This design was run with modified .lib files in place of the original ASAP7 PDK's. Gate delays, capacitances and power were changed (see the excerpt below), so these are not the results of the original ASAP7. The PDK's .lef, .gds and wire RC files are unchanged.

### src/rtl/fetch_decode_pkg.sv
// Shared definitions for the byte-code fetch/decode front end and the
// execute stage it feeds: op encodings, FSM states, special bytes and
// small decode helpers.
package fetch_decode_pkg;

  typedef enum logic [1:0] {
    OP_NOP   = 2'b00,
    OP_LOAD  = 2'b01,
    OP_STORE = 2'b10,
    OP_ADDI  = 2'b11
  } op_e;

  typedef enum logic [2:0] {
    IDLE      = 3'd0,
    FETCH     = 3'd1,
    FETCH_IMM = 3'd2,
    ISSUE     = 3'd3,
    WAIT_EXEC = 3'd4,
    RELEASE   = 3'd5,
    HALT      = 3'd6
  } state_e;

  // The all-zero byte stops the machine until reset.
  localparam logic [7:0] HALT_BYTE = 8'h00;
  // Upper address bits of the data page that addr_out offsets into.
  localparam logic [2:0] DATA_PAGE = 3'b111;

  // Opcode field of an instruction byte.
  function automatic op_e byte_op(input logic [7:0] b);
    return op_e'(b[7:6]);
  endfunction

  // Ops whose execute result is written back into the accumulator.
  function automatic logic op_writes_acc(input op_e op);
    return (op == OP_LOAD) || (op == OP_ADDI);
  endfunction

endpackage

### src/rtl/fetch_decode_if.sv
// Bus bundle between the fetch/decode block, instruction memory and the
// execute stage. master = fetch/decode side, slave = memory/execute side.
interface fetch_decode_if;
  import fetch_decode_pkg::*;

  logic [7:0] imem_addr;
  logic [7:0] imem_data;
  logic       exec_en;
  op_e        op;
  logic [7:0] val1;
  logic [7:0] val2;
  logic [4:0] addr_out;
  logic       exec_ready;
  logic [7:0] exec_val;

  modport master (
    output imem_addr, exec_en, op, val1, val2, addr_out,
    input  imem_data, exec_ready, exec_val
  );

  modport slave (
    input  imem_addr, exec_en, op, val1, val2, addr_out,
    output imem_data, exec_ready, exec_val
  );

endinterface

### src/rtl/fetch_decode_pc_counter.sv
// Program counter: load, increment, and wrap from PC_LAST back to PC_RESET.
// pc_d exposes the value pc takes at the next edge so the fetch address
// register can follow pc without a cycle of lag.
module pc_counter #(
  parameter logic [7:0] PC_RESET = 8'h00,
  parameter logic [7:0] PC_LAST  = 8'hDF
) (
  input  logic       clk,
  input  logic       rst,
  input  logic       load,
  input  logic [7:0] load_val,
  input  logic       inc,
  output logic [7:0] pc,
  output logic [7:0] pc_d
);

  logic [7:0] pc_r;
  logic [7:0] pc_inc_s;
  logic [7:0] pc_d_s;

  // Wrapped successor of the current pc.
  always_comb begin
    pc_inc_s = pc_r + 8'd1;
    if (pc_r == PC_LAST) begin
      pc_inc_s = PC_RESET;
    end else begin
      pc_inc_s = pc_r + 8'd1;
    end
  end

  // Next pc: explicit load wins over increment.
  always_comb begin
    pc_d_s = pc_r;
    if (load) begin
      pc_d_s = load_val;
    end else if (inc) begin
      pc_d_s = pc_inc_s;
    end else begin
      pc_d_s = pc_r;
    end
  end

  // pc register.
  always_ff @(posedge clk or posedge rst) begin
    if (rst) begin
      pc_r <= PC_RESET;
    end else begin
      pc_r <= pc_d_s;
    end
  end

  assign pc   = pc_r;
  assign pc_d = pc_d_s;

endmodule

### src/rtl/fetch_decode.sv
// Fetch/decode front end for an 8-bit byte-code machine. Fetches one or two
// bytes per instruction from a fixed-latency instruction memory, hands
// LOAD/STORE/ADDI to the execute stage with a level handshake, and writes
// results back into the accumulator.
// Optional build macro BF8B_ILLEGAL_TRAP_EN: op-00 bytes other than HALT
// trap into HALT and raise the sticky err output (otherwise they are NOPs
// and err does not exist).
module fetch_decode
  import fetch_decode_pkg::*;
#(
  parameter logic [7:0] PC_RESET = 8'h00,
  parameter logic [7:0] PC_LAST  = 8'hDF,
  parameter int         IMEM_LAT = 2
) (
  input  logic                 clk,
  input  logic                 rst,
  input  logic                 run,
  fetch_decode_if.master       bus,
  output logic [7:0]           pc,
  output logic [7:0]           acc,
  output logic                 halted
`ifdef BF8B_ILLEGAL_TRAP_EN
  ,
  output logic                 err
`endif
);

  // The fetch cycle that captures imem_data is the one where the counter
  // has reached IMEM_LAT, i.e. IMEM_LAT full cycles after the address went out.
  localparam logic [1:0] LAT_LAST = 2'(IMEM_LAT);

  state_e     state_r;
  state_e     state_s;
  logic [1:0] lat_cnt_r;
  op_e        instr_op_r;
  logic [4:0] instr_addr_r;
  logic [7:0] acc_r;
  logic [7:0] val1_r;
  logic [7:0] val2_r;
  op_e        op_r;
  logic [4:0] addr_r;
  logic       exec_en_r;
  logic       halted_r;
  logic [7:0] imem_addr_r;
  logic [7:0] pc_s;
  logic [7:0] pc_d_s;
  logic       fetching_s;
  logic       fetch_done_s;
  logic       illegal_s;
  op_e        dec_op_s;
  logic [4:0] dec_addr_s;

  pc_counter #(
    .PC_RESET (PC_RESET),
    .PC_LAST  (PC_LAST)
  ) u_pc (
    .clk      (clk),
    .rst      (rst),
    .load     (1'b0),
    .load_val (PC_RESET),
    .inc      (fetch_done_s),
    .pc       (pc_s),
    .pc_d     (pc_d_s)
  );

`ifdef BF8B_ILLEGAL_TRAP_EN
  assign illegal_s = (bus.imem_data[7:6] == OP_NOP) && (bus.imem_data[5:0] != 6'd0);
`else
  assign illegal_s = 1'b0;
`endif

  // Fetch progress and the op/addr fields that go out at issue time
  // (straight from memory for a one-byte op, from the latch for ADDI).
  always_comb begin
    fetching_s   = 1'b0;
    fetch_done_s = 1'b0;
    dec_op_s     = instr_op_r;
    dec_addr_s   = instr_addr_r;
    if ((state_r == FETCH) || (state_r == FETCH_IMM)) begin
      fetching_s = 1'b1;
    end else begin
      fetching_s = 1'b0;
    end
    if (fetching_s && (lat_cnt_r == LAT_LAST)) begin
      fetch_done_s = 1'b1;
    end else begin
      fetch_done_s = 1'b0;
    end
    if (state_r == FETCH) begin
      dec_op_s   = byte_op(bus.imem_data);
      dec_addr_s = bus.imem_data[4:0];
    end else begin
      dec_op_s   = instr_op_r;
      dec_addr_s = instr_addr_r;
    end
  end

  // Next-state logic; an instruction always runs to completion, run is
  // only consulted at instruction boundaries.
  always_comb begin
    state_s = state_r;
    case (state_r)
      IDLE: begin
        if (run) state_s = FETCH;
        else     state_s = IDLE;
      end
      FETCH: begin
        if (!fetch_done_s) begin
          state_s = FETCH;
        end else if (bus.imem_data == HALT_BYTE) begin
          state_s = HALT;
        end else if (illegal_s) begin
          state_s = HALT;
        end else begin
          case (byte_op(bus.imem_data))
            OP_NOP:   state_s = run ? FETCH : IDLE;
            OP_ADDI:  state_s = FETCH_IMM;
            OP_LOAD:  state_s = ISSUE;
            OP_STORE: state_s = ISSUE;
            default:  state_s = IDLE;
          endcase
        end
      end
      FETCH_IMM: begin
        if (fetch_done_s) state_s = ISSUE;
        else              state_s = FETCH_IMM;
      end
      ISSUE: begin
        state_s = WAIT_EXEC;
      end
      WAIT_EXEC: begin
        if (bus.exec_ready) state_s = RELEASE;
        else                state_s = WAIT_EXEC;
      end
      RELEASE: begin
        if (run) state_s = FETCH;
        else     state_s = IDLE;
      end
      HALT: begin
        state_s = HALT;
      end
      default: begin
        state_s = IDLE;
      end
    endcase
  end

  // FSM state register.
  always_ff @(posedge clk or posedge rst) begin
    if (rst) state_r <= IDLE;
    else     state_r <= state_s;
  end

  // Memory latency counter, restarted for every fetched byte.
  always_ff @(posedge clk or posedge rst) begin
    if (rst) begin
      lat_cnt_r <= 2'd0;
    end else if (fetching_s && !fetch_done_s) begin
      lat_cnt_r <= lat_cnt_r + 2'd1;
    end else begin
      lat_cnt_r <= 2'd0;
    end
  end

  // Fetch address follows pc (including the advance made this edge).
  always_ff @(posedge clk or posedge rst) begin
    if (rst) imem_addr_r <= PC_RESET;
    else     imem_addr_r <= pc_d_s;
  end

  // First byte of an instruction, kept while the ADDI immediate is fetched.
  always_ff @(posedge clk or posedge rst) begin
    if (rst) begin
      instr_op_r   <= OP_NOP;
      instr_addr_r <= 5'd0;
    end else if ((state_r == FETCH) && fetch_done_s) begin
      instr_op_r   <= byte_op(bus.imem_data);
      instr_addr_r <= bus.imem_data[4:0];
    end
  end

  // ADDI immediate.
  always_ff @(posedge clk or posedge rst) begin
    if (rst) begin
      val2_r <= 8'h00;
    end else if ((state_r == FETCH_IMM) && fetch_done_s) begin
      val2_r <= bus.imem_data;
    end
  end

  // Issue operands, set on entry to ISSUE so they lead exec_en by a cycle
  // and stay frozen for the whole handshake.
  always_ff @(posedge clk or posedge rst) begin
    if (rst) begin
      op_r   <= OP_NOP;
      addr_r <= 5'd0;
      val1_r <= 8'h00;
    end else if ((state_s == ISSUE) && (state_r != ISSUE)) begin
      op_r   <= dec_op_s;
      addr_r <= dec_addr_s;
      val1_r <= acc_r;
    end
  end

  // Accumulator write-back on the completing exec_ready edge.
  always_ff @(posedge clk or posedge rst) begin
    if (rst) begin
      acc_r <= 8'h00;
    end else if ((state_r == WAIT_EXEC) && bus.exec_ready && op_writes_acc(op_r)) begin
      acc_r <= bus.exec_val;
    end
  end

  // Registered status strobes decoded from the next state.
  always_ff @(posedge clk or posedge rst) begin
    if (rst) begin
      exec_en_r <= 1'b0;
      halted_r  <= 1'b0;
    end else begin
      exec_en_r <= (state_s == WAIT_EXEC);
      halted_r  <= (state_s == HALT);
    end
  end

`ifdef BF8B_ILLEGAL_TRAP_EN
  logic err_r;

  // Sticky illegal-op flag.
  always_ff @(posedge clk or posedge rst) begin
    if (rst) begin
      err_r <= 1'b0;
    end else if ((state_r == FETCH) && fetch_done_s && illegal_s) begin
      err_r <= 1'b1;
    end
  end

  assign err = err_r;
`endif

  assign bus.imem_addr = imem_addr_r;
  assign bus.exec_en   = exec_en_r;
  assign bus.op        = op_r;
  assign bus.val1      = val1_r;
  assign bus.val2      = val2_r;
  assign bus.addr_out  = addr_r;
  assign pc            = pc_s;
  assign acc           = acc_r;
  assign halted        = halted_r;

endmodule

### src/flat_wrapper.sv
// flat-port wrapper written by rule: the top's interface ports become plain ports
module fetch_decode_flat import fetch_decode_pkg::*;
#(
  parameter logic [7:0] PC_RESET = 8'h00,
  parameter logic [7:0] PC_LAST  = 8'hDF,
  parameter int         IMEM_LAT = 2
)
  (clk, rst, run, pc, acc, halted, bus_imem_addr, bus_exec_en, bus_op, bus_val1, bus_val2, bus_addr_out, bus_imem_data, bus_exec_ready, bus_exec_val);
  fetch_decode_if bus_i ();
  input  logic clk;
  input  logic rst;
  input  logic run;
  output logic [7:0] pc;
  output logic [7:0] acc;
  output logic halted;
  output wire logic [$bits(bus_i.imem_addr)-1:0] bus_imem_addr;
  output wire logic [$bits(bus_i.exec_en)-1:0] bus_exec_en;
  output wire logic [$bits(bus_i.op)-1:0] bus_op;
  output wire logic [$bits(bus_i.val1)-1:0] bus_val1;
  output wire logic [$bits(bus_i.val2)-1:0] bus_val2;
  output wire logic [$bits(bus_i.addr_out)-1:0] bus_addr_out;
  input wire logic [$bits(bus_i.imem_data)-1:0] bus_imem_data;
  input wire logic [$bits(bus_i.exec_ready)-1:0] bus_exec_ready;
  input wire logic [$bits(bus_i.exec_val)-1:0] bus_exec_val;
  assign bus_imem_addr = bus_i.imem_addr;
  assign bus_exec_en = bus_i.exec_en;
  assign bus_op = bus_i.op;
  assign bus_val1 = bus_i.val1;
  assign bus_val2 = bus_i.val2;
  assign bus_addr_out = bus_i.addr_out;
  assign bus_i.imem_data = bus_imem_data;
  assign bus_i.exec_ready = bus_exec_ready;
  assign bus_i.exec_val = bus_exec_val;
  fetch_decode #(.PC_RESET(PC_RESET), .PC_LAST(PC_LAST), .IMEM_LAT(IMEM_LAT)) u_core (.clk(clk), .rst(rst), .run(run), .bus(bus_i), .pc(pc), .acc(acc), .halted(halted));
endmodule
### config.mk
export PLATFORM = asap7
export DESIGN_NAME = fetch_decode_flat
export DESIGN_NICKNAME = d
export VERILOG_FILES = /design/src/rtl/fetch_decode_pkg.sv /design/src/rtl/fetch_decode_if.sv /design/src/rtl/fetch_decode_pc_counter.sv /design/src/rtl/fetch_decode.sv /design/src/flat_wrapper.sv
export SDC_FILE = /design/constraint.sdc
export NUM_CORES = 1
export LEC_CHECK = 0
export BUFFER_PORTS_ARGS = -buffer_cell BUFx2_ASAP7_75t_R
export CORE_MARGIN = 1.2
export CORE_UTILIZATION = 57
export CORNER = TC
export CTS_CLUSTER_DIAMETER = 5
export DETAILED_ROUTE_END_ITERATION = 6
export GPL_TIMING_DRIVEN = 0
export HOLD_SLACK_MARGIN = 2.0
export PLACE_DENSITY_LB_ADDON = 0.3
export SLEW_MARGIN = 20
export SYNTH_ARGS = -nofsm -noshare
export SYNTH_HDL_FRONTEND = slang
export SYNTH_SLANG_ARGS = --single-unit
export TC_NLDM_LIB_FILES = /design/modified/asap7sc7p5t_AO_RVT_TT_nldm_211120.lib /design/modified/asap7sc7p5t_INVBUF_RVT_TT_nldm_220122.lib /design/modified/asap7sc7p5t_OA_RVT_TT_nldm_211120.lib /design/modified/asap7sc7p5t_SIMPLE_RVT_TT_nldm_211120.lib /design/modified/asap7sc7p5t_SEQ_RVT_TT_nldm_220123.lib
### constraint.sdc
# times in ps, capacitances in fF
create_clock -name clk -period 990 [get_ports clk]
set_clock_uncertainty 5 [all_clocks]
set_input_delay 49.5 -clock clk [delete_from_list [all_inputs] [get_ports clk]]
set_output_delay 49.5 -clock clk [all_outputs]
set_load 2 [all_outputs]
### asap7_excerpts/config.mk
# From asap7/config.mk (excerpt)
# A value set with ?= is a default, which the design's own settings replace.
export DONT_USE_CELLS          = *x1p*_ASAP7* *xp*_ASAP7*
export DONT_USE_CELLS          += SDF* ICG*
export IO_PLACER_H             ?= M4
export IO_PLACER_V             ?= M5
export PLACE_DENSITY ?= 0.60
export MIN_ROUTING_LAYER       ?= M2
export MIN_CLK_ROUTING_LAYER   ?= M4
export MAX_ROUTING_LAYER       ?= M7
### asap7_excerpts/tech.lef
# From asap7/lef/asap7_tech_1x_201209.lef (excerpt)
LAYER M1
  TYPE ROUTING ;
  DIRECTION VERTICAL ;
  PITCH 0.036 ;
  WIDTH 0.018 ;
END M1
LAYER M2
  TYPE ROUTING ;
  DIRECTION HORIZONTAL ;
  WIDTH 0.018 ;
  PITCH 0.045 0.036 ;
END M2
LAYER M3
  TYPE ROUTING ;
  DIRECTION VERTICAL ;
  PITCH 0.036 ;
  WIDTH 0.018 ;
END M3
LAYER M4
  TYPE ROUTING ;
  DIRECTION HORIZONTAL ;
  PITCH 0.048 ;
  WIDTH 0.024 ;
END M4
LAYER M5
  TYPE ROUTING ;
  DIRECTION VERTICAL ;
  PITCH 0.048 ;
  WIDTH 0.024 ;
END M5
LAYER M6
  TYPE ROUTING ;
  DIRECTION HORIZONTAL ;
  PITCH 0.064 ;
  WIDTH 0.032 ;
END M6
LAYER M7
  TYPE ROUTING ;
  DIRECTION VERTICAL ;
  PITCH 0.064 ;
  WIDTH 0.032 ;
  TYPE ROUTING ;
  DIRECTION VERTICAL ;
END M7
# From asap7/lef/asap7sc7p5t_28_R_1x_220121a.lef (excerpt)
SITE asap7sc7p5t
  CLASS CORE ;
  SIZE 0.054 BY 0.270 ;
END asap7sc7p5t
### asap7_excerpts/setRC.tcl
# From asap7/setRC.tcl (excerpt)
# kohm/um and fF/um, for estimates until the routed wires are extracted.
set_layer_rc -layer M2 -resistance 4.62311E-02 -capacitance 1.84542E-01
set_layer_rc -layer M3 -resistance 3.63251E-02 -capacitance 1.53955E-01
set_layer_rc -layer M4 -resistance 2.03083E-02 -capacitance 1.89434E-01
set_layer_rc -layer M5 -resistance 1.93005E-02 -capacitance 1.71593E-01
set_layer_rc -layer M6 -resistance 1.18619E-02 -capacitance 1.76146E-01
set_layer_rc -layer M7 -resistance 1.25311E-02 -capacitance 1.47030E-01
set_wire_rc -signal -resistance 3.23151E-02 -capacitance 1.73323E-01
set_wire_rc -clock -resistance 5.13971E-02 -capacitance 1.44549E-01
### asap7_excerpts/modified/cells.lib
/* modified .lib: these are not the original PDK's values */
/* Excerpt of the modified library that the flow read. Cells: for some kinds of gate, the type with
   the most total area after synthesis of run 1. It also covers part of the worst setup path after
   layout of run 1. Delay tables are given for some arcs of that path, cut to the rows and columns
   near its slews and loads. Further tables are examples, with their first few index points only.
   Units and nominal conditions, the same in each file, are given once. Other cells, attributes and
   tables are omitted. */
/* /design/modified/asap7sc7p5t_AO_RVT_TT_nldm_211120.lib (modified) */
library (asap7sc7p5t_AO_RVT_TT_nldm_211120) {
  delay_model : table_lookup;
  capacitive_load_unit (1,ff);
  leakage_power_unit : "1pW";
  time_unit : "1ps";
  voltage_unit : "1V";
  nom_voltage : 0.7;
  lu_table_template (delay_template_7x7_x1) {
    variable_1 : input_net_transition;
    variable_2 : total_output_net_capacitance;
  }
  cell (AOI21x1_ASAP7_75t_R) {
    area : 0.11664;
    pin (Y) {
      direction : output;
      function : "(!A1 * !B) + (!A2 * !B)";
      timing () {
        related_pin : "A1";
        timing_sense : negative_unate;
        timing_type : combinational;
        cell_fall (delay_template_7x7_x1) {
          index_1 ("10, 20, 40");
          index_2 ("1.44, 2.88");
          values ( \
            "18.9205, 25.6892", \
            "24.0996, 31.1374", \
            "31.399, 40.5914" \
          );
        }
      }
    }
    pin (A1) {
      direction : input;
      capacitance : 1.00127;
    }
    pin (A2) {
      direction : input;
      capacitance : 0.86696;
    }
    pin (B) {
      direction : input;
      capacitance : 1.02093;
    }
  }
  cell (AOI22x1_ASAP7_75t_R) {
    area : 0.1458;
    leakage_power () {
      value : 130.493;
    }
    pin (Y) {
      direction : output;
      function : "(!A1 * !B1) + (!A1 * !B2) + (!A2 * !B1) + (!A2 * !B2)";
    }
    pin (A1) {
      direction : input;
      capacitance : 0.964125;
    }
    pin (A2) {
      direction : input;
      capacitance : 1.08492;
    }
    pin (B1) {
      direction : input;
      capacitance : 0.87971;
    }
    pin (B2) {
      direction : input;
      capacitance : 1.00922;
    }
  }
}
/* /design/modified/asap7sc7p5t_INVBUF_RVT_TT_nldm_220122.lib (modified) */
library (asap7sc7p5t_INVBUF_RVT_TT_nldm_211120) {
  lu_table_template (delay_template_7x7_x1) {
    variable_1 : input_net_transition;
    variable_2 : total_output_net_capacitance;
  }
  cell (BUFx2_ASAP7_75t_R) {
    area : 0.0729;
    leakage_power () {
      value : 70.9415;
    }
    pin (Y) {
      direction : output;
      function : "A";
    }
    pin (A) {
      direction : input;
      capacitance : 0.42208;
    }
  }
  cell (BUFx6f_ASAP7_75t_R) {
    area : 0.1458;
    pin (Y) {
      direction : output;
      function : "A";
      timing () {
        related_pin : "A";
        timing_sense : positive_unate;
        timing_type : combinational;
        cell_rise (delay_template_7x7_x1) {
          index_1 ("40, 80, 160");
          index_2 ("5.76, 11.52");
          values ( \
            "34.5322, 39.9773", \
            "43.3122, 48.8521", \
            "54.9933, 60.8152" \
          );
        }
      }
    }
    pin (A) {
      direction : input;
      capacitance : 0.950267;
    }
  }
  cell (INVx1_ASAP7_75t_R) {
    area : 0.04374;
    leakage_power () {
      value : 34.788;
    }
    pin (Y) {
      direction : output;
      function : "!A";
      timing () {
        related_pin : "A";
        timing_sense : negative_unate;
        timing_type : combinational;
        cell_rise (delay_template_7x7_x1) {
          index_1 ("20, 40");
          index_2 ("2.88, 5.76");
          values ( \
            "26.6674, 40.8965", \
            "35.5775, 50.352" \
          );
        }
      }
    }
    pin (A) {
      direction : input;
      capacitance : 0.52074;
    }
  }
}
/* /design/modified/asap7sc7p5t_OA_RVT_TT_nldm_211120.lib (modified) */
library (asap7sc7p5t_OA_RVT_TT_nldm_211120) {
  lu_table_template (delay_template_7x7_x1) {
    variable_1 : input_net_transition;
    variable_2 : total_output_net_capacitance;
  }
  power_lut_template (power_template_7x7_x1) {
    variable_1 : input_transition_time;
    variable_2 : total_output_net_capacitance;
  }
  cell (OA21x2_ASAP7_75t_R) {
    area : 0.10206;
    leakage_power () {
      value : 149.37;
    }
    pin (Y) {
      direction : output;
      function : "(A1 * B) + (A2 * B)";
      timing () {
        related_pin : "A1";
        timing_sense : positive_unate;
        timing_type : combinational;
        cell_rise (delay_template_7x7_x1) {
          index_1 ("5, 10, 20");
          index_2 ("1.44, 2.88");
          values ( \
            "28.3971, 33.3621", \
            "30.4447, 35.4063", \
            "34.9013, 39.7876" \
          );
        }
      }
      internal_power () {
        related_pin : "B";
        when : "(!A1 * A2)";
        rise_power (power_template_7x7_x1) {
          index_1 ("5, 10");
          index_2 ("1.44, 2.88");
          values ( \
            "0.205958, 0.215911", \
            "0.201568, 0.21122" \
          );
        }
      }
    }
    pin (A1) {
      direction : input;
      capacitance : 0.465935;
    }
    pin (A2) {
      direction : input;
      capacitance : 0.491308;
    }
    pin (B) {
      direction : input;
      capacitance : 0.481029;
    }
  }
}
/* /design/modified/asap7sc7p5t_SIMPLE_RVT_TT_nldm_211120.lib (modified) */
library (asap7sc7p5t_SIMPLE_RVT_TT_nldm_211120) {
  lu_table_template (delay_template_7x7_x1) {
    variable_1 : input_net_transition;
    variable_2 : total_output_net_capacitance;
  }
  power_lut_template (power_template_7x7_x1) {
    variable_1 : input_transition_time;
    variable_2 : total_output_net_capacitance;
  }
  cell (AND2x2_ASAP7_75t_R) {
    area : 0.08748;
    leakage_power () {
      value : 61.4123;
    }
    pin (Y) {
      direction : output;
      function : "(A * B)";
    }
    pin (A) {
      direction : input;
      capacitance : 0.347995;
    }
    pin (B) {
      direction : input;
      capacitance : 0.378952;
    }
  }
  cell (AND3x1_ASAP7_75t_R) {
    area : 0.08748;
    pin (Y) {
      direction : output;
      function : "(A * B * C)";
      timing () {
        related_pin : "B";
        timing_sense : positive_unate;
        timing_type : combinational;
        cell_rise (delay_template_7x7_x1) {
          index_1 ("5, 10, 20");
          index_2 ("0.72, 1.44");
          values ( \
            "37.8795, 44.0651", \
            "39.7652, 45.9347", \
            "43.4971, 49.6313" \
          );
        }
      }
    }
    pin (A) {
      direction : input;
      capacitance : 0.424624;
    }
    pin (B) {
      direction : input;
      capacitance : 0.398171;
    }
    pin (C) {
      direction : input;
      capacitance : 0.397649;
    }
  }
  cell (NAND2x1_ASAP7_75t_R) {
    area : 0.08748;
    leakage_power () {
      value : 55.6537;
    }
    pin (Y) {
      direction : output;
      function : "(!A) + (!B)";
      timing () {
        related_pin : "A";
        timing_sense : negative_unate;
        timing_type : combinational;
        cell_rise (delay_template_7x7_x1) {
          index_1 ("5, 10");
          index_2 ("0.72, 1.44, 2.88");
          values ( \
            "11.2073, 14.4086, 20.6526", \
            "13.0599, 16.3663, 22.5895" \
          );
        }
      }
      internal_power () {
        related_pin : "B";
        rise_power (power_template_7x7_x1) {
          index_1 ("5, 10");
          index_2 ("0.72, 1.44, 2.88");
          values ( \
            "0.252064, 0.26209, 0.270212", \
            "0.242147, 0.250003, 0.25909" \
          );
        }
      }
    }
    pin (A) {
      direction : input;
      capacitance : 0.821852;
    }
    pin (B) {
      direction : input;
      capacitance : 0.821975;
    }
  }
  cell (NOR2x1_ASAP7_75t_R) {
    area : 0.08748;
    leakage_power () {
      value : 38.5695;
    }
    pin (Y) {
      direction : output;
      function : "(!A * !B)";
      timing () {
        related_pin : "A";
        timing_sense : negative_unate;
        timing_type : combinational;
        cell_rise (delay_template_7x7_x1) {
          index_1 ("5, 10, 20");
          index_2 ("0.72, 1.44");
          values ( \
            "9.49606, 12.3667", \
            "11.0345, 13.9278", \
            "13.4771, 16.6966" \
          );
        }
      }
    }
    pin (A) {
      direction : input;
      capacitance : 0.821115;
    }
    pin (B) {
      direction : input;
      capacitance : 0.834088;
    }
  }
  cell (OR3x1_ASAP7_75t_R) {
    area : 0.08748;
    leakage_power () {
      value : 87.92;
    }
    pin (Y) {
      direction : output;
      function : "(A) + (B) + (C)";
      timing () {
        related_pin : "A";
        timing_sense : positive_unate;
        timing_type : combinational;
        cell_rise (delay_template_7x7_x1) {
          index_1 ("5, 10, 20");
          index_2 ("0.72, 1.44, 2.88");
          values ( \
            "12.5064, 15.3831, 20.8499", \
            "14.0816, 16.9528, 22.4282", \
            "16.7841, 19.6623, 25.1437" \
          );
        }
      }
    }
    pin (A) {
      direction : input;
      capacitance : 0.538273;
    }
    pin (B) {
      direction : input;
      capacitance : 0.503286;
    }
    pin (C) {
      direction : input;
      capacitance : 0.503547;
    }
  }
  cell (TIEHIx1_ASAP7_75t_R) {
    area : 0.04374;
    leakage_power () {
      value : 0.692698;
    }
    pin (H) {
      direction : output;
      function : "1";
    }
  }
  cell (XNOR2x2_ASAP7_75t_R) {
    area : 0.16038;
    leakage_power () {
      value : 163.211;
    }
    pin (Y) {
      direction : output;
      function : "(A * B) + (!A * !B)";
      timing () {
        related_pin : "A";
        timing_sense : positive_unate;
        timing_type : combinational;
        when : "B";
        cell_rise (delay_template_7x7_x1) {
          index_1 ("5, 10, 20");
          index_2 ("1.44, 2.88");
          values ( \
            "28.1536, 32.9049", \
            "29.638, 34.3887", \
            "32.5283, 37.2632" \
          );
        }
      }
    }
    pin (A) {
      direction : input;
      capacitance : 0.787851;
    }
    pin (B) {
      direction : input;
      capacitance : 0.761682;
    }
  }
}
/* /design/modified/asap7sc7p5t_SEQ_RVT_TT_nldm_220123.lib (modified) */
library (asap7sc7p5t_SEQ_RVT_TT_nldm_220123) {
  lu_table_template (delay_template_7x7) {
    variable_1 : input_net_transition;
    variable_2 : total_output_net_capacitance;
  }
  power_lut_template (passive_power_template_7x1) {
    variable_1 : input_transition_time;
  }
  cell (DFFASRHQNx1_ASAP7_75t_R) {
    area : 0.37908;
    leakage_power () {
      value : 239.501;
    }
    pin (QN) {
      direction : output;
      function : "IQN";
      timing () {
        related_pin : "CLK";
        timing_sense : non_unate;
        timing_type : rising_edge;
        cell_fall (delay_template_7x7) {
          index_1 ("20, 40, 80");
          index_2 ("0.72, 1.44");
          values ( \
            "49.3513, 54.3665", \
            "54.2172, 59.2384", \
            "61.2682, 66.3061" \
          );
        }
      }
    }
    pin (CLK) {
      direction : input;
      capacitance : 0.453641;
      internal_power () {
        when : "(!D * !RESETN * !SETN * !QN)";
        rise_power (passive_power_template_7x1) {
          index_1 ("5, 10, 20");
          values ( \
            "0.296386, 0.29316, 0.287743" \
          );
        }
      }
    }
    pin (D) {
      direction : input;
      capacitance : 0.550445;
    }
    pin (RESETN) {
      direction : input;
      capacitance : 0.724994;
    }
    pin (SETN) {
      direction : input;
      capacitance : 1.05786;
    }
    ff (IQN,IQNN) {
      clear : "!SETN";
      clocked_on : "CLK";
      next_state : "!D";
      preset : "!RESETN";
    }
  }
}
# results with the modified .lib
Use of the excerpt's cells after synthesis of run 1 --
Instances and area:
- DFFASRHQNx1 | number 53, area of all instances 20.091 µm²
- NAND2x1 | number 37, area of all instances 3.237 µm²
- OA21x2 | number 23, area of all instances 2.347 µm²
- INVx1 | number 48, area of all instances 2.100 µm²
- BUFx2 | number 20, area of all instances 1.458 µm²
- AOI22x1 | number 8, area of all instances 1.166 µm²
- AND2x2 | number 10, area of all instances 0.875 µm²
- XNOR2x2 | number 4, area of all instances 0.642 µm²
- BUFx6f | number 4, area of all instances 0.583 µm²
- OR3x1 | number 6, area of all instances 0.525 µm²
- AND3x1 | number 4, area of all instances 0.350 µm²
- AOI21x1 | number 3, area of all instances 0.350 µm²
- NOR2x1 | number 3, area of all instances 0.262 µm²
- TIEHIx1 | number 1, area of all instances 0.044 µm²
- other types (18) | number 44, area of all instances 5.395 µm²
- all cells | number 268, area of all instances 39.424 µm²

Slew, load and delay along the final worst setup path of run 1 --
Loads are pin plus wire capacitance. Wire resistance can move a delay away from a plain table lookup.
Start of the path: path kind register to register, launch clock arrival 71.6 ps
Arc by arc:
- DFFASRHQNx1 | pins CLK->QN, edges rise->fall, wire delay to the input 0.0 ps, input slew 56.4 ps, fanout 1, load capacitance 1.08 fF, arc delay 59.5 ps
- BUFx6f | pins A->Y, edges fall->fall, wire delay to the input 0.1 ps, input slew 20.8 ps, fanout 8, load capacitance 5.83 fF, arc delay 30.1 ps
- INVx2 | pins A->Y, edges fall->rise, wire delay to the input 0.2 ps, input slew 14.7 ps, fanout 5, load capacitance 2.49 fF, arc delay 15.0 ps
- AND5x1 | pins C->Y, edges rise->rise, wire delay to the input 0.2 ps, input slew 18.5 ps, fanout 2, load capacitance 1.60 fF, arc delay 73.9 ps
- AOI21x1 | pins A1->Y, edges rise->fall, wire delay to the input 0.1 ps, input slew 39.4 ps, fanout 3, load capacitance 2.03 fF, arc delay 34.8 ps
- INVx1 | pins A->Y, edges fall->rise, wire delay to the input 0.1 ps, input slew 39.7 ps, fanout 8, load capacitance 4.86 fF, arc delay 45.3 ps
- BUFx6f | pins A->Y, edges rise->rise, wire delay to the input 0.7 ps, input slew 64.0 ps, fanout 10, load capacitance 6.08 fF, arc delay 39.8 ps
- AND3x1 | pins B->Y, edges rise->rise, wire delay to the input 0.5 ps, input slew 19.2 ps, fanout 1, load capacitance 0.45 fF, arc delay 40.9 ps
- BUFx2 | pins A->Y, edges rise->rise, wire delay to the input 0.0 ps, input slew 17.5 ps, fanout 1, load capacitance 0.61 fF, arc delay 24.7 ps
At the end point: arrival time 437.7 ps, required time 1044.6 ps, setup slack 606.9 ps

# results with the modified .lib
==> results of run 1 <==
-- state kept, by name (all words and copies together) (netlist names) --
register and cells:
u_core.acc 8, u_core.bus.val2 8, u_core.instr_addr_r 5, u_core.state_r 3, u_core.bus.exec_en 1, u_core.bus.addr_out 5
u_core.instr_op_r 2, u_core.bus.val1 8, u_core.bus.op 2, u_core.lat_cnt_r 2, u_core.bus.imem_addr 8, u_core.halted 1
-- per-layer routing --
| layer | vias to the layer above | global-route usage | wire [um] |
|---|---|---|---|
| M3 | 185 | 0.168 | 368 |
| M1 | 1077 | - | - |
| M6 | 0 | 0 | 0 |
| M4 | 43 | 0.0420 | 94 |
| M5 | 0 | 0.0324 | 36 |
| M7 | - | 0 | 0 |
| M2 | 1497 | 0.175 | 247 |
-- worst paths after layout --
kind	startpoint	to	slack [ps]	cells after the start
max in group asynchronous	rst	u_core.instr_addr_r[0]$_DFFE_PP0P_	894	4
max	u_core.state_r[0]$_DFF_PP0_	u_core.halted$_DFF_PP0_	607	8
min	bus_imem_data[4]	u_core.instr_addr_r[4]$_DFFE_PP0P_	7	2
max reg2reg	u_core.state_r[0]$_DFF_PP0_	u_core.halted$_DFF_PP0_	607	8
min in group asynchronous	rst	u_core.bus.imem_addr[2]$_DFFE_PP0P_	10	3
min reg2reg	u_core.bus.val1[3]$_DFFE_PP0P_	u_core.bus.val1[3]$_DFFE_PP0P_	50	1
-- repair_timing --
item	4_1_cts	5_1_grt
hold buffers	11	3
setup buffers	0	0
endpoints found under the setup margin	0	0
endpoints found under the hold margin	27	6
-- power by group through the flow --
stage / Sequential [mW] / Clock [mW] / Combinational (mW)
after detailed placement: 0.129 / 0 / 0.180
final: 0.126 / 0.0429 / 0.181
after global routing: 0.128 / 0.0450 / 0.190
after floorplan: 0.126 / 0 / 0.135
after CTS: 0.126 / 0.0434 / 0.182
after global placement: 0.128 / 0 / 0.177
-- synth_stat cells --
cell | n | area (sq um)
AND3x1_ASAP7_75t_R | 4 | 0.350
AO221x1_ASAP7_75t_R | 1 | 0.146
INVx1_ASAP7_75t_R | 48 | 2.10
AND2x2_ASAP7_75t_R | 10 | 0.875
AOI22x1_ASAP7_75t_R | 8 | 1.17
AO21x1_ASAP7_75t_R | 2 | 0.175
INVx4_ASAP7_75t_R | 1 | 0.0875
BUFx4f_ASAP7_75t_R | 1 | 0.117
NAND2x1_ASAP7_75t_R | 37 | 3.24
OAI21x1_ASAP7_75t_R | 5 | 0.583
AO22x1_ASAP7_75t_R | 5 | 0.656
TIEHIx1_ASAP7_75t_R | 1 | 0.0437
INVx2_ASAP7_75t_R | 1 | 0.0583
XNOR2x2_ASAP7_75t_R | 4 | 0.642
OR3x1_ASAP7_75t_R | 6 | 0.525
AND3x4_ASAP7_75t_R | 1 | 0.204
BUFx2_ASAP7_75t_R | 20 | 1.46
AND4x1_ASAP7_75t_R | 2 | 0.204
AO31x2_ASAP7_75t_R | 1 | 0.233
DFFASRHQNx1_ASAP7_75t_R | 53 | 20.1
AO22x2_ASAP7_75t_R | 2 | 0.292
OR5x1_ASAP7_75t_R | 4 | 0.467
OA21x2_ASAP7_75t_R | 23 | 2.35
OR4x1_ASAP7_75t_R | 4 | 0.408
NOR2x1_ASAP7_75t_R | 3 | 0.262
BUFx12f_ASAP7_75t_R | 1 | 0.262
AOI21x1_ASAP7_75t_R | 3 | 0.350
BUFx3_ASAP7_75t_R | 2 | 0.175
AND5x1_ASAP7_75t_R | 1 | 0.117
OA211x2_ASAP7_75t_R | 9 | 1.05
BUFx6f_ASAP7_75t_R | 4 | 0.583
XOR2x2_ASAP7_75t_R | 1 | 0.160
-- layout make-up --
cell class / instances / area [sq um]
buffer: 28 / 2.60
multi-input combinational: 136 / 14.4
clock buffer: 8 / 0.933
fill: 341 / 16.1
inverter: 50 / 2.27
timing repair buffer: 82 / 6.42
tap: 60 / 1.75
sequential: 53 / 20.1
tie: 53 / 2.32
-- metrics by stage --
stage          cell area (sq um)  power, mW
2_1_floorplan               41.7      0.261
3_3_place_gp                48.3      0.305
3_5_place_dp                48.9      0.309
4_1_cts                     50.6      0.351
5_1_grt                     50.8      0.363
6_report                    50.8      0.350
-- cell families (layout without fill, tap and decap cells) --
group | count (synthesis) | count (layout) | share of synthesized area
other | 1 | 53 | 0.00111
XOR/XNOR | 5 | 5 | 0.0203
buffers and inverters | 78 | 168 | 0.123
AO/OA/AOI/OAI | 59 | 59 | 0.178
flip-flops | 53 | 53 | 0.510
AND/OR/NAND/NOR | 72 | 72 | 0.169
==> flow_summary.html, run 1 <==
<table>
<tr><th>Metric</th><th>Value</th></tr>
<tr><th colspan="2">GRT</th></tr>
<tr><td>Total track usage</td><td>0.0850</td></tr>
<tr><td>Pin count of the biggest net entering global routing</td><td>21</td></tr>
<tr><td>Number of global-route vias before repair</td><td>2671</td></tr>
<tr><td>Remaining global-route overflow</td><td>0</td></tr>
<tr><td>Wire length of the first global-routing pass</td><td>1250 um</td></tr>
<tr><th colspan="2">STA</th></tr>
<tr><td>Slew Limit Headroom</td><td>0.774</td></tr>
<tr><td>Fmax</td><td>around 2.6 GHz</td></tr>
<tr><td>Share of the cycle needed by the critical path after routing</td><td>0.387</td></tr>
<tr><td>Worst setup slack after layout</td><td>607 ps</td></tr>
<tr><td>Setup TNS</td><td>0 ps</td></tr>
<tr><td>Final hold slack</td><td>~7 ps</td></tr>
<tr><td>Hold Vio Cnt, Final</td><td>0</td></tr>
<tr><td>Max-slew violation total from the final report</td><td>0</td></tr>
<tr><td>Final-report setup violation count</td><td>0</td></tr>
<tr><td>Unrepaired setup endpoints after global routing</td><td>false</td></tr>
<tr><td>Crit path time final</td><td>roughly 380 ps</td></tr>
<tr><td>Slew at the pin with the worst max-slew slack</td><td>approximately 72 ps</td></tr>
<tr><th colspan="2">Floorplan</th></tr>
<tr><td>Std-Cell Rows</td><td>30</td></tr>
<tr><td>Vert. Die Dim</td><td>10.7 um</td></tr>
<tr><td>Standard cell core area</td><td>66.9 sq um</td></tr>
<tr><td>Die X</td><td>around 11 um</td></tr>
<tr><td>Initial standard-cell utilization of the core</td><td>0.589</td></tr>
<tr><td>Die Footprint</td><td>~110 sq um</td></tr>
<tr><td>Number of primary I/O pins</td><td>69</td></tr>
<tr><th colspan="2">Yosys</th></tr>
<tr><td>Total standard cell area after synthesis</td><td>just under 40 sq um</td></tr>
<tr><td>Cells after synthesis</td><td>268</td></tr>
<tr><td>Warnings, synthesis</td><td>1</td></tr>
<tr><td>Flip-flop and latch count after synthesis</td><td>53</td></tr>
<tr><td>Post-synthesis average cell area</td><td>about 0.15 sq um</td></tr>
<tr><td>Yosys cell types</td><td>32</td></tr>
<tr><td>Seq/Total Area, Yosys</td><td>0.510</td></tr>
<tr><th colspan="2">Clock network</th></tr>
<tr><td>PostCTS Resize Cnt</td><td>0</td></tr>
<tr><td>Clock slew at reported path FFs</td><td>56 ps</td></tr>
<tr><td>TritonCTS clock tree</td><td>built</td></tr>
<tr><td>Maximum clock insertion buffer count</td><td>2</td></tr>
<tr><td>Clk Latency, worst-skew pair</td><td>between 70 and 80 ps</td></tr>
<tr><td>H-tree levels</td><td>2</td></tr>
<tr><td>TritonCTS buffer count</td><td>5</td></tr>
<tr><td>CTS Root Buffer Type</td><td>BUFx2_ASAP7_75t_R</td></tr>
<tr><td>Clock sinks</td><td>53</td></tr>
<tr><th colspan="2">Cells and area</th></tr>
<tr><td>Final Instance Count excl. Fillers</td><td>between 400 and 500</td></tr>
<tr><td>Core utilization of the finished layout</td><td>0.759</td></tr>
<tr><td>Number of nets in the final layout</td><td>about 430</td></tr>
<tr><td>Area grow syn2layout</td><td>28.9%</td></tr>
<tr><td>Leading cell types in the layout, fill and taps excluded</td><td>105 x BUFx2_ASAP7_75t_R, 53 x DFFASRHQNx1_ASAP7_75t_R, 53 x TIEHIx1_ASAP7_75t_R, 47 x INVx1_ASAP7_75t_R, 37 x NAND2x1_ASAP7_75t_R</td></tr>
<tr><td>Antenna diode count</td><td>0</td></tr>
<tr><td>Fraction of layout instances using a drive strength above 1</td><td>0.420</td></tr>
<tr><td>Most common cell after layout, fill and taps aside</td><td>BUFx2_ASAP7_75t_R</td></tr>
<tr><th colspan="2">Outcome</th></tr>
<tr><td>Run status</td><td>finished, final reports clean</td></tr>
<tr><th colspan="2">Place</th></tr>
<tr><td>Final Wtd Congestion</td><td>0.562</td></tr>
<tr><td>Worst Setup Slack post-DPL</td><td>~620 ps</td></tr>
<tr><td>Placed Instances</td><td>~450</td></tr>
<tr><td>Port buffer count</td><td>66</td></tr>
<tr><td>Half-perimeter wire length after placement</td><td>~570 um</td></tr>
<tr><th colspan="2">Route</th></tr>
<tr><td>Count of routing violations after the opening detailed-route iteration</td><td>80</td></tr>
<tr><td>First-pass iteration count of the detailed router</td><td>3</td></tr>
<tr><td>Post-route ant nets</td><td>0</td></tr>
<tr><td>Number of vias per cell after detailed routing</td><td>roughly 6</td></tr>
<tr><td>Number of DRC violations after detailed routing</td><td>0</td></tr>
<tr><td>Wirelength per Cell</td><td>about 1.6 um</td></tr>
<tr><td>Via count</td><td>2802</td></tr>
<tr><td>Routed wire length</td><td>about 750 um</td></tr>
<tr><th colspan="2">Power and ir drop</th></tr>
<tr><td>Power per cell area</td><td>roughly 7000 nW/um^2</td></tr>
<tr><td>Cell leakage power</td><td>between 20 and 30 nW</td></tr>
<tr><td>Switching part of the total power</td><td>0.314</td></tr>
<tr><td>Worst vdd ir</td><td>between 1.5 and 2 mV</td></tr>
<tr><td>Proportion of power drawn by the clock network</td><td>0.123</td></tr>
<tr><td>Net switching power</td><td>about 0.11 mW</td></tr>
<tr><td>Proportion of power drawn by flip-flops and latches</td><td>0.360</td></tr>
<tr><td>Gate power share</td><td>0.517</td></tr>
<tr><td>Internal</td><td>0.240 mW</td></tr>
<tr><th colspan="2">Critical path</th></tr>
<tr><td>Worst Setup Start Kind</td><td>flip-flop</td></tr>
<tr><td>Data arrival, critical path</td><td>between 400 and 500 ps</td></tr>
<tr><td>Sum of buffers and inverters on the critical path</td><td>5</td></tr>
<tr><td>Sort of element at the end of the critical path</td><td>flip-flop</td></tr>
<tr><td>Critical path's most frequent cell</td><td>BUFx6f_ASAP7_75t_R</td></tr>
<tr><td>Top fanout value on the critical path</td><td>10</td></tr>
<tr><td>Worst Setup Path Type</td><td>reg -&gt; reg</td></tr>
<tr><td>Critical Path, Cell by Cell</td><td>BUFx6f, INVx2, AND5x1, AOI21x1, INVx1, BUFx6f, AND3x1, BUFx2</td></tr>
<tr><td>Cell at the slowest stage of the critical path</td><td>AND5x1_ASAP7_75t_R</td></tr>
<tr><td>Data required time of the worst path</td><td>1045 ps</td></tr>
<tr><td>Family with the most delay on the worst path</td><td>buffers and inverters</td></tr>
<tr><td>Peak per-stage delay on the critical path</td><td>approximately 74 ps</td></tr>
<tr><th colspan="2">Hold path</th></tr>
<tr><td>Class of the worst hold path</td><td>in -&gt; reg</td></tr>
<tr><th colspan="2">Job</th></tr>
<tr><td>Maximum capacitance violations</td><td>0</td></tr>
</table>
(Power assumes the default switching activity.)
==> run 2: changes to the inputs <==
- ABC_AREA: default -> 1
- CORE_UTILIZATION: 57 -> 50
- clock period: 990 -> 326 ps (I/O delays scaled with it)
# results with the modified .lib
==> flow_summary.html, run 2 <==
<table>
<tr><th>Metric</th><th>Value</th></tr>
<tr><th colspan="2">Yosys</th></tr>
<tr><td>Cells after synthesis</td><td>299 (was 268)</td></tr>
<tr><td>Post-synthesis average cell area</td><td>0.144 sq um (was 0.147 sq um)</td></tr>
<tr><td>Fraction of synthesis flops using an asynchronous set or reset pin</td><td>1.00 (unchanged)</td></tr>
<tr><td>Cell types occupying the most area after synthesis</td><td>DFFASRHQNx1_ASAP7_75t_R 47%, NOR2x1_ASAP7_75t_R 12%, NOR2x2_ASAP7_75t_R 8.8%, NOR3x1_ASAP7_75t_R 7.1%, INVx1_ASAP7_75t_R 5.3% (was DFFASRHQNx1_ASAP7_75t_R 51%, NAND2x1_ASAP7_75t_R 8.2%, OA21x2_ASAP7_75t_R 6.0%, INVx1_ASAP7_75t_R 5.3%, BUFx2_ASAP7_75t_R 3.7%)</td></tr>
<tr><td>Area share of the largest cell type after synthesis</td><td>0.468 (was 0.510)</td></tr>
<tr><td>Ranking of synthesized cells by instance count</td><td>58 x NOR2x1_ASAP7_75t_R, 53 x DFFASRHQNx1_ASAP7_75t_R, 52 x INVx1_ASAP7_75t_R, 26 x NOR2x2_ASAP7_75t_R, 25 x AO21x1_ASAP7_75t_R (was 53 x DFFASRHQNx1_ASAP7_75t_R, 48 x INVx1_ASAP7_75t_R, 37 x NAND2x1_ASAP7_75t_R, 23 x OA21x2_ASAP7_75t_R, 20 x BUFx2_ASAP7_75t_R)</td></tr>
<tr><td>Flip-flop and latch count after synthesis</td><td>53 (unchanged)</td></tr>
<tr><td>Total standard cell area after synthesis</td><td>42.9 sq um (was 39.4 sq um)</td></tr>
<tr><td>Cell taking the most area after synthesis</td><td>DFFASRHQNx1_ASAP7_75t_R (unchanged)</td></tr>
<tr><td>Warnings, synthesis</td><td>1 (unchanged)</td></tr>
<tr><td>Top flip-flop cell by instance count after synthesis</td><td>DFFASRHQNx1_ASAP7_75t_R (unchanged)</td></tr>
<tr><td>Yosys cell types</td><td>23 (was 32)</td></tr>
<tr><td>Cell with the most instances after synthesis</td><td>NOR2x1_ASAP7_75t_R (was DFFASRHQNx1_ASAP7_75t_R)</td></tr>
<tr><td>Seq/Total Area, Yosys</td><td>0.468 (was 0.510)</td></tr>
<tr><th colspan="2">Route</th></tr>
<tr><td>M3 layer wire length in the routed design</td><td>409 um (was 368 um)</td></tr>
<tr><td>First-pass iteration count of the detailed router</td><td>4 (was 3)</td></tr>
<tr><td>Wire length on M2</td><td>286 um (was 247 um)</td></tr>
<tr><td>Number of DRC violations after detailed routing</td><td>0 (unchanged)</td></tr>
<tr><td>Post-route ant nets</td><td>0 (unchanged)</td></tr>
<tr><td>Number of vias per cell after detailed routing</td><td>5.48 (was 5.96)</td></tr>
<tr><td>Via count</td><td>2966 (was 2802)</td></tr>
<tr><td>Wirelength per Cell</td><td>1.46 um (was 1.59 um)</td></tr>
<tr><td>Count of routing violations after the opening detailed-route iteration</td><td>56 (was 80)</td></tr>
<tr><td>Routed wire length</td><td>789 um (was 747 um)</td></tr>
<tr><td>M4 wire length</td><td>50 um (was 94 um)</td></tr>
<tr><th colspan="2">Critical path</th></tr>
<tr><td>Worst Setup Start Kind</td><td>flip-flop (unchanged)</td></tr>
<tr><td>Top fanout value on the critical path</td><td>10 (unchanged)</td></tr>
<tr><td>Data arrival, critical path</td><td>366 ps (was 438 ps)</td></tr>
<tr><td>Worst Setup Path Type</td><td>reg -&gt; reg (unchanged)</td></tr>
<tr><td>Worst setup path startpoint</td><td>u_core.state_r[2]$_DFF_PP0_ (was u_core.state_r[0]$_DFF_PP0_)</td></tr>
<tr><td>Sort of element at the end of the critical path</td><td>flip-flop (unchanged)</td></tr>
<tr><td>R2r worst-path depth</td><td>9 (was 8)</td></tr>
<tr><td>Data required time of the worst path</td><td>381 ps (was 1045 ps)</td></tr>
<tr><td>RR Endpoint</td><td>u_core.bus.val1[0]$_DFFE_PP0P_ (was u_core.halted$_DFF_PP0_)</td></tr>
<tr><td>Flop2flop setup slack</td><td>15 ps (was 607 ps)</td></tr>
<tr><td>Critical Path End</td><td>u_core.bus.val1[0]$_DFFE_PP0P_ (was u_core.halted$_DFF_PP0_)</td></tr>
<tr><td>RR Startpoint</td><td>u_core.state_r[2]$_DFF_PP0_ (was u_core.state_r[0]$_DFF_PP0_)</td></tr>
<tr><th colspan="2">Clock network</th></tr>
<tr><td>Clock sinks</td><td>53 (unchanged)</td></tr>
<tr><td>TritonCTS buffer count</td><td>5 (unchanged)</td></tr>
<tr><td>Clock slew at reported path FFs</td><td>56 ps (about the same)</td></tr>
<tr><td>Maximum clock insertion buffer count</td><td>2 (unchanged)</td></tr>
<tr><td>Clk Latency, worst-skew pair</td><td>74 ps (was 72 ps)</td></tr>
<tr><td>TritonCTS clock tree</td><td>built (unchanged)</td></tr>
<tr><td>CTS Root Buffer Type</td><td>BUFx2_ASAP7_75t_R (unchanged)</td></tr>
<tr><td>H-tree levels</td><td>2 (unchanged)</td></tr>
<tr><th colspan="2">Outcome</th></tr>
<tr><td>Run status</td><td>finished, final reports clean (unchanged)</td></tr>
<tr><th colspan="2">Cells and area</th></tr>
<tr><td>Area grow syn2layout</td><td>33.2% (was 28.9%)</td></tr>
<tr><td>Final Instance Count excl. Fillers</td><td>541 (was 470)</td></tr>
<tr><td>Antenna diode count</td><td>0 (unchanged)</td></tr>
<tr><td>Core utilization of the finished layout</td><td>0.699 (was 0.759)</td></tr>
<tr><td>Final std cell area, no fill</td><td>57.2 sq um (was 50.8 sq um)</td></tr>
<tr><td>Number of nets in the final layout</td><td>495 (was 429)</td></tr>
<tr><td>Fraction of layout instances using a drive strength above 1</td><td>0.402 (was 0.420)</td></tr>
<tr><td>Leading cell types in the layout, fill and taps excluded</td><td>121 x BUFx2_ASAP7_75t_R, 57 x NOR2x1_ASAP7_75t_R, 53 x DFFASRHQNx1_ASAP7_75t_R, 53 x TIEHIx1_ASAP7_75t_R, 49 x INVx1_ASAP7_75t_R (was 105 x BUFx2_ASAP7_75t_R, 53 x DFFASRHQNx1_ASAP7_75t_R, 53 x TIEHIx1_ASAP7_75t_R, 47 x INVx1_ASAP7_75t_R, 37 x NAND2x1_ASAP7_75t_R)</td></tr>
<tr><td>Most common cell after layout, fill and taps aside</td><td>BUFx2_ASAP7_75t_R (unchanged)</td></tr>
<tr><th colspan="2">Floorplan</th></tr>
<tr><td>Vert. Die Dim</td><td>11.7 um (was 10.7 um)</td></tr>
<tr><td>Die Footprint</td><td>136 sq um (was 115 sq um)</td></tr>
<tr><td>Standard cell core area</td><td>81.8 sq um (was 66.9 sq um)</td></tr>
<tr><td>Initial standard-cell utilization of the core</td><td>0.525 (was 0.589)</td></tr>
<tr><td>Std-Cell Rows</td><td>33 (was 30)</td></tr>
<tr><td>Number of primary I/O pins</td><td>69 (unchanged)</td></tr>
<tr><td>Die X</td><td>11.7 um (was 10.7 um)</td></tr>
<tr><th colspan="2">Power and ir drop</th></tr>
<tr><td>Cell leakage power</td><td>25.1 nW (was 25.2 nW)</td></tr>
<tr><td>Internal</td><td>0.767 mW (was 0.240 mW)</td></tr>
<tr><td>Worst vdd ir</td><td>6.81 mV (was 1.84 mV)</td></tr>
<tr><td>Net switching power</td><td>0.413 mW (was 0.110 mW)</td></tr>
<tr><td>Proportion of power drawn by flip-flops and latches</td><td>0.312 (was 0.360)</td></tr>
<tr><td>Power per cell area</td><td>20600 nW/um^2 (was 6890 nW/um^2)</td></tr>
<tr><td>Gate power share</td><td>0.592 (was 0.517)</td></tr>
<tr><td>Proportion of power drawn by the clock network</td><td>0.096 (was 0.123)</td></tr>
<tr><td>Switching part of the total power</td><td>0.350 (was 0.314)</td></tr>
<tr><th colspan="2">Job</th></tr>
<tr><td>Maximum capacitance violations</td><td>0 (unchanged)</td></tr>
<tr><th colspan="2">STA</th></tr>
<tr><td>Max-slew violation total from the final report</td><td>0 (unchanged)</td></tr>
<tr><td>Hold Vio Cnt, Final</td><td>0 (unchanged)</td></tr>
<tr><td>Final-report setup violation count</td><td>0 (unchanged)</td></tr>
<tr><td>Fmax</td><td>3.22 GHz (was 2.61 GHz)</td></tr>
<tr><td>Slew at the pin with the worst max-slew slack</td><td>107 ps (was 72.5 ps)</td></tr>
<tr><td>Final hold slack</td><td>5.31 ps (was 7.00 ps)</td></tr>
<tr><td>Slew Limit Headroom</td><td>0.667 (was 0.774)</td></tr>
<tr><td>Crit path time final</td><td>311 ps (was 383 ps)</td></tr>
<tr><td>Share of the cycle needed by the critical path after routing</td><td>0.953 (was 0.387)</td></tr>
<tr><th colspan="2">Place</th></tr>
<tr><td>Port buffer count</td><td>68 (was 66)</td></tr>
<tr><td>Area of placed instances</td><td>52.4 sq um (was 48.9 sq um)</td></tr>
<tr><td>Final Wtd Congestion</td><td>0.520 (was 0.562)</td></tr>
<tr><td>Placed Instances</td><td>486 (was 448)</td></tr>
<tr><td>Half-perimeter wire length after placement</td><td>575 um (was 569 um)</td></tr>
<tr><th colspan="2">GRT</th></tr>
<tr><td>Remaining global-route overflow</td><td>0 (unchanged)</td></tr>
<tr><td>Pin count of the biggest net entering global routing</td><td>31 (was 21)</td></tr>
<tr><td>Number of global-route vias before repair</td><td>2982 (was 2671)</td></tr>
<tr><td>Total track usage</td><td>0.0749 (was 0.0850)</td></tr>
<tr><td>Wire length of the first global-routing pass</td><td>1340 um (was 1250 um)</td></tr>
<tr><th colspan="2">Hold path</th></tr>
<tr><td>Min-Delay Startpoint</td><td>bus_imem_data[6] (was bus_imem_data[4])</td></tr>
<tr><td>Class of the worst hold path</td><td>in -&gt; reg (unchanged)</td></tr>
</table>
-- run 2: changes by cell type in the layout (fill, tap and decap cells not counted), sizes merged, moves of 7 or more --
| cell | previous run | this run |
|---|---|---|
| AND2 | 10 | 3 |
| AO21 | 2 | 25 |
| AO22 | 7 | 0 |
| AOI22 | 8 | 0 |
| BUF | 118 | 141 |
| NAND2 | 37 | 21 |
| NOR2 | 3 | 84 |
| NOR3 | 0 | 19 |
| OA21 | 23 | 7 |
| OA211 | 9 | 0 |
-- run 2: kinds of logic after synthesis --
kind of cell,after synthesis,share of synthesized area
DFF,53,0.468
and+or+nand+nor,133,0.341
xor gates and xnor gates,6,0.0224
AOI/OAI and AO/OA,35,0.0757
other,1,0.00102
buffers and inverters,71,0.0914
-- run 2: stage by stage --
step | setup TNS [ps] | setup WS (ps) | total power, mW
finish | 0 | 15.3 | 1.18
global route | -1.57 | -1.57 | 1.22
CTS | 0 | 0.0533 | 1.13
detailed placement | -215 | -20.9 | 0.982
global placement | -200 | -19.7 | 0.974
floorplan | 0 | 3.62 | 0.835
-- run 2: layout make-up --
cell class | count | area (sq um)
Clock buffer | 6 | 0.685
Sequential cell | 53 | 20.1
Fill cell | 435 | 24.6
Clock inverter | 1 | 0.0729
Buffer | 17 | 1.71
Inverter | 53 | 2.41
Multi-Input combinational cell | 174 | 18.9
Timing Repair Buffer | 118 | 9.05
Tie cell | 53 | 2.32
Tap cell | 66 | 1.92
-- run 2: worst min-delay path by stage --
stage	endpoint	cells after the start
after floorplan	u_core.instr_addr_r[1]$_DFFE_PP0P_	1
after global placement	u_core.acc[2]$_DFFE_PP0P_	2
final	u_core.instr_op_r[0]$_DFFE_PP0P_	3
after global routing	u_core.instr_op_r[0]$_DFFE_PP0P_	3
after detailed placement	u_core.bus.val1[2]$_DFFE_PP0P_	2
after CTS	u_core.instr_op_r[0]$_DFFE_PP0P_	3
-- run 2: power by group through the flow --
stage	clock [mW]	combinational, mW	sequential (mW)
finish	0.114	0.698	0.368
global route	0.119	0.732	0.373
CTS	0.115	0.646	0.369
detailed placement	0	0.605	0.377
global placement	0	0.598	0.376
floorplan	0	0.463	0.372
-- run 2: repair_timing --
item	CTS	global route
endpoints found under the hold margin	53	0
setup buffers	4	10
resized for setup	6	1
endpoints found under the setup margin	13	16
pin swaps	3	3
hold buffers	35	0
-- run 2: worst max-delay path, stage by stage (launching register included) --
cell and delay (ps):
DFFASRHQNx1_ASAP7_75t_R 66, INVx3_ASAP7_75t_R 18, NOR2x2_ASAP7_75t_R 15, NAND2x2_ASAP7_75t_R 26, NOR2x2_ASAP7_75t_R 20, AND2x4_ASAP7_75t_R 39, NOR2x2_ASAP7_75t_R 29, BUFx6f_ASAP7_75t_R 43
NOR3x1_ASAP7_75t_R 22, NOR2x2_ASAP7_75t_R 13
-- run 2: per-layer routing --
| layer | track usage | up-vias | part of all wire |
|---|---|---|---|
| M3 | 0.162 | 142 | 0.52 |
| M4 | 0.0235 | 46 | 0.063 |
| M6 | 0 | 0 | 0 |
| M2 | 0.151 | 1597 | 0.36 |
| M7 | 0 | - | 0 |
| M1 | - | 1181 | - |
| M5 | 0.0267 | 0 | 0.052 |
==> run 3: changes to the inputs <==
--- a/config.mk
+++ b/config.mk
@@ -9,2 +9,3 @@
 export BUFFER_PORTS_ARGS = -buffer_cell BUFx2_ASAP7_75t_R
+export CAP_MARGIN = 20
 export CORE_MARGIN = 1.2
@@ -16,3 +17,3 @@
 export HOLD_SLACK_MARGIN = 2.0
-export PLACE_DENSITY_LB_ADDON = 0.3
+export PLACE_DENSITY = 0.8
 export SLEW_MARGIN = 20
==> constraint.sdc (replaced) <==
# times in ps, capacitances in fF
create_clock -name clk -period 326 [get_ports clk]
set_clock_uncertainty 5 [all_clocks]
set_input_delay 48.9 -clock clk [delete_from_list [all_inputs] [get_ports clk]]
set_output_delay 48.9 -clock clk [all_outputs]
set_load 2 [all_outputs]
# results with the modified .lib
==> flow_summary.html, run 3 (synthesized netlist as in run 2, its figures left out) <==
<table>
<tr><th>Metric</th><th>Value</th></tr>
<tr><th colspan="2">GRT</th></tr>
<tr><td>Global routing M4 resource utilization</td><td>0.0224 (was 0.0235)</td></tr>
<tr><td>Fraction of M2 tracks used by global routing</td><td>0.144 (was 0.151)</td></tr>
<tr><td>GRT busiest layer</td><td>M2 (was M3)</td></tr>
<tr><td>Wire length of the first global-routing pass</td><td>1190 um (was 1340 um)</td></tr>
<tr><td>Remaining global-route overflow</td><td>0 (unchanged)</td></tr>
<tr><td>Grt M3 use</td><td>0.137 (was 0.162)</td></tr>
<tr><td>Total track usage</td><td>0.0668 (was 0.0749)</td></tr>
<tr><td>Pin count of the biggest net entering global routing</td><td>32 (was 31)</td></tr>
<tr><td>Number of global-route vias before repair</td><td>2588 (was 2982)</td></tr>
<tr><th colspan="2">Route</th></tr>
<tr><td>Number of DRC violations after detailed routing</td><td>0 (unchanged)</td></tr>
<tr><td>Via count</td><td>2797 (was 2966)</td></tr>
<tr><td>Number of vias per cell after detailed routing</td><td>5.43 (was 5.48)</td></tr>
<tr><td>Wirelength per Cell</td><td>1.41 um (was 1.46 um)</td></tr>
<tr><td>First-pass iteration count of the detailed router</td><td>3 (was 4)</td></tr>
<tr><td>Routed wire length</td><td>724 um (was 789 um)</td></tr>
<tr><td>Count of routing violations after the opening detailed-route iteration</td><td>51 (was 56)</td></tr>
<tr><td>Post-route ant nets</td><td>0 (unchanged)</td></tr>
<tr><th colspan="2">Clock network</th></tr>
<tr><td>CTS Root Buffer Type</td><td>BUFx2_ASAP7_75t_R (unchanged)</td></tr>
<tr><td>Clock slew at reported path FFs</td><td>54 ps (was 56 ps)</td></tr>
<tr><td>Clk Latency, worst-skew pair</td><td>72 ps (was 74 ps)</td></tr>
<tr><td>H-tree levels</td><td>2 (unchanged)</td></tr>
<tr><td>TritonCTS clock tree</td><td>built (unchanged)</td></tr>
<tr><td>Maximum clock insertion buffer count</td><td>2 (unchanged)</td></tr>
<tr><td>TritonCTS buffer count</td><td>5 (unchanged)</td></tr>
<tr><td>Clock sinks</td><td>53 (unchanged)</td></tr>
<tr><th colspan="2">Critical path</th></tr>
<tr><td>Worst Setup Start Kind</td><td>flip-flop (unchanged)</td></tr>
<tr><td>Flop2flop setup slack</td><td>17 ps (was 15 ps)</td></tr>
<tr><td>Data required time of the worst path</td><td>390 ps (was 381 ps)</td></tr>
<tr><td>Sort of element at the end of the critical path</td><td>flip-flop (unchanged)</td></tr>
<tr><td>Top fanout value on the critical path</td><td>10 (unchanged)</td></tr>
<tr><td>Worst Setup Path Type</td><td>reg -&gt; reg (unchanged)</td></tr>
<tr><td>Data arrival, critical path</td><td>373 ps (was 366 ps)</td></tr>
<tr><th colspan="2">Place</th></tr>
<tr><td>Area of placed instances</td><td>52.4 sq um (unchanged)</td></tr>
<tr><td>Half-perimeter wire length after placement</td><td>562 um (was 575 um)</td></tr>
<tr><td>Final Wtd Congestion</td><td>0.512 (was 0.520)</td></tr>
<tr><td>Port buffer count</td><td>68 (unchanged)</td></tr>
<tr><th colspan="2">STA</th></tr>
<tr><td>Unrepaired setup endpoints after global routing</td><td>false</td></tr>
<tr><td>Share of the cycle needed by the critical path after routing</td><td>0.948 (was 0.953)</td></tr>
<tr><td>Slew Limit Headroom</td><td>0.712 (was 0.667)</td></tr>
<tr><td>Final-report setup violation count</td><td>0 (unchanged)</td></tr>
<tr><td>Crit path time final</td><td>309 ps (was 311 ps)</td></tr>
<tr><td>Slew at the pin with the worst max-slew slack</td><td>92.1 ps (was 107 ps)</td></tr>
<tr><td>Max-slew violation total from the final report</td><td>0 (unchanged)</td></tr>
<tr><td>Hold Vio Cnt, Final</td><td>0 (unchanged)</td></tr>
<tr><td>Fmax</td><td>3.23 GHz (was 3.22 GHz)</td></tr>
<tr><th colspan="2">Floorplan</th></tr>
<tr><td>Std-Cell Rows</td><td>33 (unchanged)</td></tr>
<tr><td>Standard cell core area</td><td>81.8 sq um (unchanged)</td></tr>
<tr><td>Die Footprint</td><td>136 sq um (unchanged)</td></tr>
<tr><td>Initial standard-cell utilization of the core</td><td>0.525 (unchanged)</td></tr>
<tr><td>Number of primary I/O pins</td><td>69 (unchanged)</td></tr>
<tr><td>Vert. Die Dim</td><td>11.7 um (unchanged)</td></tr>
<tr><td>Die X</td><td>11.7 um (unchanged)</td></tr>
<tr><th colspan="2">Cells and area</th></tr>
<tr><td>Fill count</td><td>432 (was 435)</td></tr>
<tr><td>Number of nets in the final layout</td><td>470 (was 495)</td></tr>
<tr><td>Core utilization of the finished layout</td><td>0.674 (was 0.699)</td></tr>
<tr><td>Final std cell area, no fill</td><td>55.1 sq um (was 57.2 sq um)</td></tr>
<tr><td>Fraction of layout instances using a drive strength above 1</td><td>0.363 (was 0.402)</td></tr>
<tr><td>Leading cell types in the layout, fill and taps excluded</td><td>97 x BUFx2_ASAP7_75t_R, 57 x NOR2x1_ASAP7_75t_R, 53 x DFFASRHQNx1_ASAP7_75t_R, 53 x TIEHIx1_ASAP7_75t_R, 51 x INVx1_ASAP7_75t_R (was 121 x BUFx2_ASAP7_75t_R, 57 x NOR2x1_ASAP7_75t_R, 53 x DFFASRHQNx1_ASAP7_75t_R, 53 x TIEHIx1_ASAP7_75t_R, 49 x INVx1_ASAP7_75t_R)</td></tr>
<tr><td>Antenna diode count</td><td>0 (unchanged)</td></tr>
<tr><td>Most common cell after layout, fill and taps aside</td><td>BUFx2_ASAP7_75t_R (unchanged)</td></tr>
<tr><td>Area grow syn2layout</td><td>28.5% (was 33.2%)</td></tr>
<tr><th colspan="2">Outcome</th></tr>
<tr><td>Run status</td><td>finished, final reports clean (unchanged)</td></tr>
<tr><th colspan="2">Power and ir drop</th></tr>
<tr><td>Power per cell area</td><td>20200 nW/um^2 (was 20600 nW/um^2)</td></tr>
<tr><td>Worst vdd ir</td><td>5.60 mV (was 6.81 mV)</td></tr>
<tr><td>Cell leakage power</td><td>24.3 nW (was 25.1 nW)</td></tr>
<tr><th colspan="2">Job</th></tr>
<tr><td>Maximum capacitance violations</td><td>0 (unchanged)</td></tr>
<tr><th colspan="2">Hold path</th></tr>
<tr><td>Class of the worst hold path</td><td>in -&gt; reg (unchanged)</td></tr>
</table>
-- run 3: cell count changes in the layout (fill, tap and decap cells not counted), sizes merged --
cell,previous run,this run
BUF,141,115
-- run 3: path summary, 6_finish.rpt --
check                                                     from                                  to  cells after the start
worst max register to register     u_core.state_r[0]$_DFF_PP0_  u_core.bus.addr_out[0]$_DFFE_PP0P_                     10
worst min register to register  u_core.bus.val1[7]$_DFFE_PP0P_      u_core.bus.val1[7]$_DFFE_PP0P_                      3
worst min-delay path                          bus_imem_data[3]  u_core.instr_addr_r[3]$_DFFE_PP0P_                      2
max in group asynchronous                                  rst        u_core.bus.op[1]$_DFFE_PP0P_                      4
min in group asynchronous                                  rst      u_core.bus.val1[2]$_DFFE_PP0P_                      3
worst max-delay path               u_core.state_r[0]$_DFF_PP0_  u_core.bus.addr_out[0]$_DFFE_PP0P_                     10
-- run 3: routing by layer --
metal / share of wire / wire (um) / up-vias
M6: 0 / 0 / 0
M1: - / - / 1130
M2: 0.38 / 275 / 1486
M5: 0.051 / 37 / 0
M7: 0 / 0 / -
M4: 0.073 / 53 / 47
M3: 0.49 / 358 / 134
-- run 3: area by class of cell --
class                           instances  area, sq um  area share
Sequential cell                        53         20.1       0.364
Multi-Input combinational cell        174         18.9       0.343
Timing Repair Buffer                   92         7.17       0.130
Inverter                               53         2.38      0.0431
Tie cell                               53         2.32      0.0420
Tap cell                               66         1.92      0.0349
Buffer                                 18         1.90      0.0344
Clock buffer                            5        0.365     0.00661
Clock inverter                          1       0.0729     0.00132
-- run 3: what timing repair did --
| action | CTS | global route |
|---|---|---|
| pin swaps | 2 | 3 |
| setup buffers | 5 | 8 |
| endpoints found under the setup margin | 12 | 15 |
| endpoints found under the hold margin | 27 | 4 |
| hold buffers | 6 | 4 |
| gates resized for setup | 6 | 1 |
-- run 3: critical path, stage by stage (launching register included) --
cell and delay, ps:
DFFASRHQNx1_ASAP7_75t_R 63, INVx1_ASAP7_75t_R 26, NOR2x1_ASAP7_75t_R 19, NAND2x1_ASAP7_75t_R 23
NOR2x2_ASAP7_75t_R 22, OR3x1_ASAP7_75t_R 33, NOR2x2_ASAP7_75t_R 30, NOR2x2_ASAP7_75t_R 24
BUFx12f_ASAP7_75t_R 34, NOR2x2_ASAP7_75t_R 14, NOR2x2_ASAP7_75t_R 9
-- run 3: metrics by stage --
step / total power [mW] / std cells / worst slack [ps] / setup TNS (ps) / hold slack, ps
floorplan: 0.835 / 351 / 3.62 / 0 / 64.3
global placement: 0.974 / 485 / -19.7 / -200 / 59.5
detailed placement: 0.981 / 486 / -21.4 / -215 / 59.6
CTS: 1.10 / 503 / 2.46 / 0 / 2.41
global route: 1.16 / 515 / 2.22 / 0 / 7.14
finish: 1.11 / 515 / 16.9 / 0 / 11.5
-- run 3: power by group --
part / leakage, nW / switching [mW] / internal, mW
clock: 0.230 / 0.0549 / 0.0249
combinational: 16.7 / 0.306 / 0.363
sequential: 7.44 / 0.0409 / 0.324
